===== config.mk =====
export PLATFORM = asap7
export DESIGN_NAME = multisim_arbiter
export DESIGN_NICKNAME = d
export VERILOG_FILES = /design/src/rtl/multisim_arb_pkg.sv /design/src/rtl/multisim_arbiter_rr_picker.sv /design/src/rtl/multisim_arbiter.sv
export SDC_FILE = /design/constraint.sdc
export NUM_CORES = 1
export LEC_CHECK = 0
export BUFFER_PORTS_ARGS = -buffer_cell BUFx2_ASAP7_75t_R
export CORE_ASPECT_RATIO = 0.75
export CORE_MARGIN = 1
export CORE_UTILIZATION = 53
export CORNER = BC
export CTS_CLUSTER_SIZE = 16
export DETAILED_ROUTE_END_ITERATION = 12
export PLACE_DENSITY = 0.89
export SLEW_MARGIN = 20
export SYNTH_ARGS = -nofsm -noshare
export SYNTH_HDL_FRONTEND = slang
export SYNTH_HIERARCHICAL = 1
export SYNTH_MINIMUM_KEEP_SIZE = 0
export SYNTH_SLANG_ARGS = --single-unit
export TNS_END_PERCENT = 10

===== constraint.sdc =====
# times in ps, capacitances in fF
create_clock -name clk -period 360 [get_ports clk]
set_clock_uncertainty 5 [all_clocks]
set_input_delay 18 -clock clk [delete_from_list [all_inputs] [get_ports clk]]
set_output_delay 18 -clock clk [all_outputs]
set_load 2 [all_outputs]

===== src/rtl/multisim_arb_pkg.sv =====
// Shared types and limits for the multisim channel arbiter.
// Latency: none (declarations only).
// Backpressure: n/a.
package multisim_arb_pkg;

  localparam int MAX_N_REQ = 16;
  localparam int MAX_BURST = 255;

  typedef enum logic {
    IDLE = 1'b0,
    OWN  = 1'b1
  } state_t;

  // Index width for a requester count, never narrower than one bit.
  function automatic int idx_width(input int n);
    return (n > 1) ? $clog2(n) : 1;
  endfunction

endpackage


===== src/rtl/multisim_arbiter_rr_picker.sv =====
// Round-robin search: first set request at or after ptr, wrapping modulo N_REQ.
// Latency: purely combinational.
// Backpressure: none; caller decides when to act on the result.
module rr_picker #(
  parameter int N_REQ = 4,
  parameter int IDX_W = 2
) (
  input  logic [N_REQ-1:0] req,
  input  logic [IDX_W-1:0] ptr,
  output logic             found,
  output logic [IDX_W-1:0] idx
);

  // Walk candidates ptr, ptr+1, ... and latch onto the first requester seen.
  always_comb begin
    int               cand;
    logic [IDX_W-1:0] cand_idx;
    found    = 1'b0;
    idx      = '0;
    cand     = 0;
    cand_idx = '0;
    for (int i = 0; i < N_REQ; i++) begin
      cand = int'(ptr) + i;
      if (cand >= N_REQ) cand = cand - N_REQ;
      cand_idx = IDX_W'(cand);
      if (!found && req[cand_idx]) begin
        found = 1'b1;
        idx   = cand_idx;
      end
    end
  end

endmodule


===== src/rtl/multisim_arbiter.sv =====
// Round-robin burst arbiter funnelling N_REQ requesters into one multisim channel.
// Latency: 1 cycle from accepted requester beat to out_vld; one idle bubble per grant change.
// Backpressure: owner's req_rdy drops while the output slot is full and out_rdy is low.
module multisim_arbiter
  import multisim_arb_pkg::*;
#(
  parameter int  N_REQ      = 4,
  parameter int  DATA_WIDTH = 64,
  parameter int  BURST_LEN  = 4,
  localparam int IDX_W      = idx_width(N_REQ)
) (
  input  logic                        clk,
  input  logic                        rst,
  input  logic [N_REQ-1:0]            req_vld,
  output logic [N_REQ-1:0]            req_rdy,
  input  logic [N_REQ*DATA_WIDTH-1:0] req_data,
  output logic                        out_vld,
  input  logic                        out_rdy,
  output logic [DATA_WIDTH-1:0]       out_data,
  output logic [IDX_W-1:0]            out_idx,
  output logic                        busy
);

  state_t                  state;
  state_t                  state_nxt;
  logic [IDX_W-1:0]        owner;
  logic [IDX_W-1:0]        ptr;
  logic [IDX_W-1:0]        owner_inc;
  logic [IDX_W-1:0]        pick_idx;
  logic                    pick_found;
  logic [7:0]              beat_cnt;
  logic                    owner_vld;
  logic                    owner_rdy;
  logic                    xfer;
  logic                    last_beat;
  logic [DATA_WIDTH-1:0]   owner_data;

  rr_picker #(
    .N_REQ (N_REQ),
    .IDX_W (IDX_W)
  ) u_picker (
    .req   (req_vld),
    .ptr   (ptr),
    .found (pick_found),
    .idx   (pick_idx)
  );

  // Owner-side handshake terms and the wrap-around successor of the owner.
  always_comb begin
    owner_data = '0;
    for (int i = 0; i < N_REQ; i++) begin
      if (owner == IDX_W'(i)) owner_data = req_data[i*DATA_WIDTH +: DATA_WIDTH];
    end
    owner_vld = req_vld[owner];
    owner_rdy = (state == OWN) && (!out_vld || out_rdy);
    xfer      = owner_vld && owner_rdy;
    last_beat = (beat_cnt + 8'd1) == 8'(BURST_LEN);
    owner_inc = (owner == IDX_W'(N_REQ - 1)) ? '0 : owner + IDX_W'(1);
  end

  // State register.
  always_ff @(posedge clk) begin
    if (rst) state <= IDLE;
    else     state <= state_nxt;
  end

  // Next state: grab a grant when anyone asks; release on burst end or owner going quiet.
  always_comb begin
    state_nxt = state;
    case (state)
      IDLE: if (pick_found) state_nxt = OWN;
      OWN:  if (!owner_vld || (xfer && last_beat)) state_nxt = IDLE;
      default: state_nxt = IDLE;
    endcase
  end

  // FSM outputs: only the owner may see ready, and only outside IDLE.
  always_comb begin
    req_rdy        = '0;
    req_rdy[owner] = owner_rdy;
    busy           = (state == OWN) || out_vld;
  end

  // Grant bookkeeping: owner capture, beat counting, fairness pointer advance on release.
  always_ff @(posedge clk) begin
    if (rst) begin
      owner    <= '0;
      ptr      <= '0;
      beat_cnt <= '0;
    end else if (state == IDLE) begin
      if (pick_found) begin
        owner    <= pick_idx;
        beat_cnt <= '0;
      end
    end else begin
      if (xfer) beat_cnt <= beat_cnt + 8'd1;
      if (state_nxt == IDLE) ptr <= owner_inc;
    end
  end

  // Single-entry output slot: load wins over drain so back-to-back beats flow at full rate.
  always_ff @(posedge clk) begin
    if (rst) begin
      out_vld  <= 1'b0;
      out_data <= '0;
      out_idx  <= '0;
    end else if (xfer) begin
      out_vld  <= 1'b1;
      out_data <= owner_data;
      out_idx  <= owner;
    end else if (out_rdy) begin
      out_vld  <= 1'b0;
    end
  end

endmodule


# ---- After elaboration in Yosys (flattened, before gate mapping)
# Index checks and enable logic that the tools add are counted.
dict set report word_totals {
  output_inout_bits 72
  elab_cells 92
  register_bits 80
  in_bits 263
}
dict set report classes {
  muxes 37
  bitwise_logic 3
  n_addsub 9
  magnitude_cmp 10
  reduce_logical 21
  n_eq_ne 5
}
# cell n
set op_table {}
lappend op_table {{$mux W64} 4}
lappend op_table {{$mux W8} 3}
lappend op_table {{$mux W2} 9}
lappend op_table {{$lt A2 B3 Y1 const B} 5}
lappend op_table {{$mux W1} 14}
lappend op_table {{$bmux W1 S2} 5}
lappend op_table {{$ge A3 B3 Y1 const B} 3}
lappend op_table {{$add A8 B1 Y8 const B} 1}
lappend op_table {{$eq A8 B3 Y1 const B} 1}
lappend op_table {{$sub A2 B1 Y2 const B} 4}
lappend op_table {{$logic_and A1 B1 Y1} 7}
lappend op_table {{$add A2 B2 Y3 const B} 2}
lappend op_table {{$reduce_and A2 Y1} 3}
lappend op_table {{$logic_not A1 Y1} 5}
lappend op_table {{$and A4 B4 Y4} 1}
lappend op_table {{$eq A2 B2 Y1 const B} 2}
lappend op_table {{$reduce_bool A2 Y1} 2}
lappend op_table {{$add A2 B1 Y3 const B} 1}
lappend op_table {{$ge A2 B3 Y1 const B} 1}
lappend op_table {{$logic_or A1 B1 Y1} 3}
lappend op_table {{$add A2 B1 Y2 const B} 1}
lappend op_table {{$demux W1 S2} 1}
lappend op_table {{$eq A2 B1 Y1 const B} 1}
lappend op_table {{$ge A2 B1 Y1 const B} 1}
lappend op_table {{4 further kinds} 5}

# ---- Longest topological paths before layout
dict set report depth {
  word_depth 18
  mapped_depth 10
  depth_no_buf 6
}

# ---- Modules after synthesis
# The synthesis kept the hierarchy.
# module area_per_inst_um2 n_inst cells_each seq_area_each_um2
set by_module_without_submodules {}
lappend by_module_without_submodules {multisim_arbiter 86.328 1 814 23.328}
lappend by_module_without_submodules {rr_picker 1.400 1 15 0.000}

# ---- Least setup slack after synthesis
# Ideal clock, no wire load.
dict set report synth_timing {
  path_kind {reg-to-reg}
  from {register owner[1]}
  to {register beat_cnt[3]}
  setup_time_ps 14.9
  stages_incl_launch_ff 8
  synth_period_minus_slack_ps 230.9
  path_slack_ps 129.1
  arrival_time_ps 211.0
  n_path_buf 1
  t_required_ps 340.1
  path_cell_list {DFFHQNx1 INVx2 OA211x2 OR4x1 BUFx6f OR4x1 XOR2x2 AND2x4}
}
dict set report synth_between {
  elab_chain_cells 5
}
# element line
set synth_lines {}
lappend synth_lines {{start, declared} multisim_arbiter.sv:26} ;# logic [IDX_W-1:0] owner;
lappend synth_lines {{start signal, assigned} multisim_arbiter.sv:92} ;# owner <= pick_idx;
lappend synth_lines {{$bmux W1 S2} multisim_arbiter.sv:54} ;# owner_vld = req_vld[owner];
lappend synth_lines {{$mux W1 (not written as such)} multisim_arbiter.sv:54}
lappend synth_lines {{$logic_and A1 B1 Y1} multisim_arbiter.sv:56} ;# xfer = owner_vld && owner_rdy;
lappend synth_lines {{$ne A2 B1 Y1 (no line)} n/a}
lappend synth_lines {{$reduce_and A2 Y1 (no line)} n/a}
lappend synth_lines {{end signal, assigned} multisim_arbiter.sv:96} ;# if (xfer) beat_cnt <= beat_cnt + 8'd1;
lappend synth_lines {{end, declared} multisim_arbiter.sv:31} ;# logic [7:0] beat_cnt;
# Every way passes these cells. The select of a mux whose other input is x is not followed.
# A chain may end at the register's enable or synchronous reset.

# ---- Final worst setup path
dict set report layout_timing {
  from {register owner[0]}
  to {register out_data[52]}
}
dict set report layout_between {
  elab_chain_cells 5
  elab_cells_between_ends 11
  cone_classes {eq/ne: 3; mux: 6; reduce/logical: 2}
}
# element line
set layout_lines {}
lappend layout_lines {{$logic_not A2 Y1} multisim_arbiter.sv:52} ;# if (owner == IDX_W'(i)) owner_data = req_data[i*DATA_WIDTH +: DATA_WIDTH];
lappend layout_lines {{$mux W64 (4 in a row)} multisim_arbiter.sv:52}
lappend layout_lines {{end signal, assigned} multisim_arbiter.sv:109} ;# out_data <= owner_data;
lappend layout_lines {{end, declared} multisim_arbiter.sv:19} ;# output logic [DATA_WIDTH-1:0] out_data,
# Several ways; a longest one is shown, not always the timed one. The select of a mux whose other input is x is not followed.

==> flow_summary.json <==
{
  "grt_max_degree": 104,
  "overflow": 0,
  "num_vias": 8305,
  "avgViaCountPerCell": 6.909,
  "synth_cell_types": 26,
  "dp_hpwl_mm": 1.878,
  "n_antenna_cell": 0,
  "setup_slack_ps": 79.13,
  "p_comb_share_pct": 43.8,
  "gp_congestion": 0.5781,
  "synth.most_common_cell": "INVx1",
  "regToRegSetupSlack_ps": 79,
  "min_period_ps": 280.9,
  "timing_hold_violations_final": 0,
  "die_h_um": 13.14,
  "fp.dieArea_sq_um": 221.5,
  "syn_area_per_cell_sq_um": 0.1058,
  "crit_required_ps": 403,
  "period_share_pct": 78.02,
  "max_stage_delay_ps": 58,
  "ff2ff_path_depth": 6,
  "p_switching_mw": 0.4309,
  "endpoint_kind": "flip-flop",
  "grt_pass1_vias": 7685,
  "postRouteAntennaNets": 0,
  "syn-instance-count": 829,
  "maxSlewViolCount": 0,
  "synth_common_cells": "INVx1 (208), OA211x2 (201), NAND2x1 (134), DFFHQNx1 (80), OAI21x1 (72)",
  "path_max_fanout": 103,
  "cts_made_buffers": 9,
  "hold_class": "in2reg",
  "io_pins": 335,
  "synth_nets": 1092,
  "power_switching_share_pct": 32.60,
  "setup.worst_path.class": "reg2reg",
  "yosys_most_used_dff": "DFFHQNx1",
  "yosys.area.top_type_share_pct": 26.72,
  "post-cts-setup-buffers": 0,
  "synth-seq-cells": 80,
  "wl_per_cell_um": 1.983,
  "clock_latency_ps": 48,
  "netlist_area_sq_um": 87.73,
  "io_buffers": 334,
  "slew_headroom_pct": 43.63,
  "clock_sinks": 80,
  "track_usage_pct": 12.78,
  "htree_levels": 3,
  "ys_seq_area_share_pct": 26.59,
  "synth_top_area_cell": "OA211x2",
  "p_int_mw": 0.8909,
  "die_w_um": 16.86,
  "start_util_pct": 54.90,
  "crit_chain": "BUFx3 -> BUFx6f -> NAND2x1 -> OA211x2 -> OAI21x1 -> OA211x2",
  "worstReg2RegStart": "owner[0]$_SDFFE_PP0P_",
  "core_sq_um": 159.8,
  "cts_tree": "built",
  "cts_resized": 0,
  "maxCapViolCount": 0,
  "drt-initial-drc-count": 204,
  "place_ws_ps": 91.70,
  "ys_warn_count": 33,
  "final_nets": 1380,
  "drive_above_1_share_pct": 52.41,
  "min_path_cells": 4,
  "ys_top_cells_by_area": "OA211x2 (27%), DFFHQNx1 (27%), NAND2x1 (13%)",
  "power.density_mw_per_mm2": 11690,
  "grt_pass1_wl_mm": 3.669,
  "peakVddDrop_v": 0.003916,
  "tns_ps": 0,
  "startpoint_type": "flip-flop",
  "root_buffer": "BUFx4",
  "synth_async_sr_flop_share_pct": 0,
  "syn_to_final_growth_pct": 28.85,
  "tightest_slew_ps": 180.4,
  "status": "finished clean",
  "min_from": "req_vld[1]",
  "r2r-end": "out_data[52]$_SDFFE_PP0P_",
  "crit_arrival_ps": 324,
  "seqPwrFrac_pct": 31.9,
  "pwr-share-clk_pct": 24.2,
  "clkSlewWorstSetupHoldPaths_ps": 18,
  "rsz0062_at_grt": "no",
  "worst_path_most_repeated_cell": "OA211x2",
  "wl_mm": 2.383,
  "drt-pass1-iter-count": 4,
  "setup_viol": 0,
  "max_freq_ghz": 3.560,
  "leakagePower_nw": 70.27,
  "ctsLongestPathBuffers": 2,
  "min_delay_worst_endpoint": "out_idx[1]$_SDFFE_PP0P_",
  "holdBufCountCts": 6,
  "drc_errors": 0,
  "rows": 40,
  "slowest_stage": "DFFHQNx3"
}
[power groups by stage]
stage | clock, mW | combinational, mW | sequential [mW]
6_report | 0.320 | 0.580 | 0.422
4_1_cts | 0.322 | 0.575 | 0.422
3_3_place_gp | 0 | 0.567 | 0.434
2_1_floorplan | 0 | 0.444 | 0.431
3_5_place_dp | 0 | 0.572 | 0.435
5_1_grt | 0.332 | 0.604 | 0.423
[logic make-up after synthesis]
family | count (synthesis) | share of synthesized area (%)
xor gates and xnor gates | 3 | 0.5484
buffers and inverters | 284 | 17.08
and+or+nand+nor | 173 | 17.57
DFF | 80 | 26.59
AOI/OAI and AO/OA | 289 | 38.21
[worst max-delay path: cells and delay by family (launching register included)]
kind / cells / cell delay (ps)
buf+inv: 2 / 67
compound gates: 3 / 59
flops: 1 / 58
simple gates: 1 / 32
[registers in the layout, indices dropped and copies added (netlist names)]
register	count
beat_cnt	8
out_data	64
out_idx	2
out_vld	1
owner	2
ptr	2
state	1
[through the flow]
| step | util (%) | area [sq um] | std cells | total power [mW] | hold WS [ps] |
|---|---|---|---|---|---|
| after floorplan | - | 87.73 | 829 | 0.8744 | 26.19 |
| after global placement | 68.79 | 109.9 | 1180 | 1.002 | 29.82 |
| after detailed placement | 68.79 | 109.9 | 1180 | 1.007 | 30.57 |
| after CTS | 70.74 | 113.0 | 1202 | 1.319 | 2.152 |
| after global routing | 70.74 | 113.0 | 1202 | 1.359 | 2.015 |
| final | 70.74 | 113.0 | 1202 | 1.322 | 4.663 |
[cell usage in the layout (no fill, tap or decap), types with 2 or more instances in the layout]
cell,netlist,final
OA21x2,3,3
INVx1,208,208
NAND2x1,134,134
AO21x1,7,7
AO32x1,2,2
NOR2x1,9,9
OR2x2,2,2
BUFx24,0,3
AND3x1,7,7
AOI21x1,3,3
BUFx3,8,7
BUFx6f,3,4
DFFHQNx1,80,79
OA211x2,201,201
OR5x1,2,2
OR4x1,4,4
BUFx4,0,9
OR3x1,4,4
OAI21x1,72,72
AND2x2,8,7
INVx2,2,2
BUFx2,62,342
XOR2x2,3,3
AND2x4,1,2
[cell type report]
class	count	area (sq um)
Clock buffer	15	2.610
Clock inverter	1	0.07290
Fill cell	842	46.76
Inverter	210	9.215
Multi-Input combinational cell	465	49.47
Sequential cell	80	23.36
Tap cell	80	2.333
Timing Repair Buffer	351	25.98
[layer usage]
layer	routed length, um	vias up	part of all wire, %	track usage (%)
M3	1011	694	42	22.72
M5	160	0	6.7	5.264
M4	463	173	19	9.102
M2	749	4132	31	26.26
M6	0	0	0	0
M1	-	3306	-	-
M7	0	-	0	0
[worst max path at each step]
stage	startpoint	end	slack (ps)	cells past startpoint
2_1_floorplan	owner[1]$_SDFFE_PP0P_	beat_cnt[3]$_SDFFE_PP0P_	129	7
3_3_place_gp	owner[1]$_SDFFE_PP0P_	out_data[9]$_SDFFE_PP0P_	91	7
3_5_place_dp	owner[1]$_SDFFE_PP0P_	out_data[52]$_SDFFE_PP0P_	92	7
4_1_cts	owner[1]$_SDFFE_PP0P_	out_data[54]$_SDFFE_PP0P_	98	7
5_1_grt	owner[0]$_SDFFE_PP0P_	out_data[57]$_SDFFE_PP0P_	80	6
6_report	owner[0]$_SDFFE_PP0P_	out_data[52]$_SDFFE_PP0P_	79	6
(Power assumes the default switching activity.)
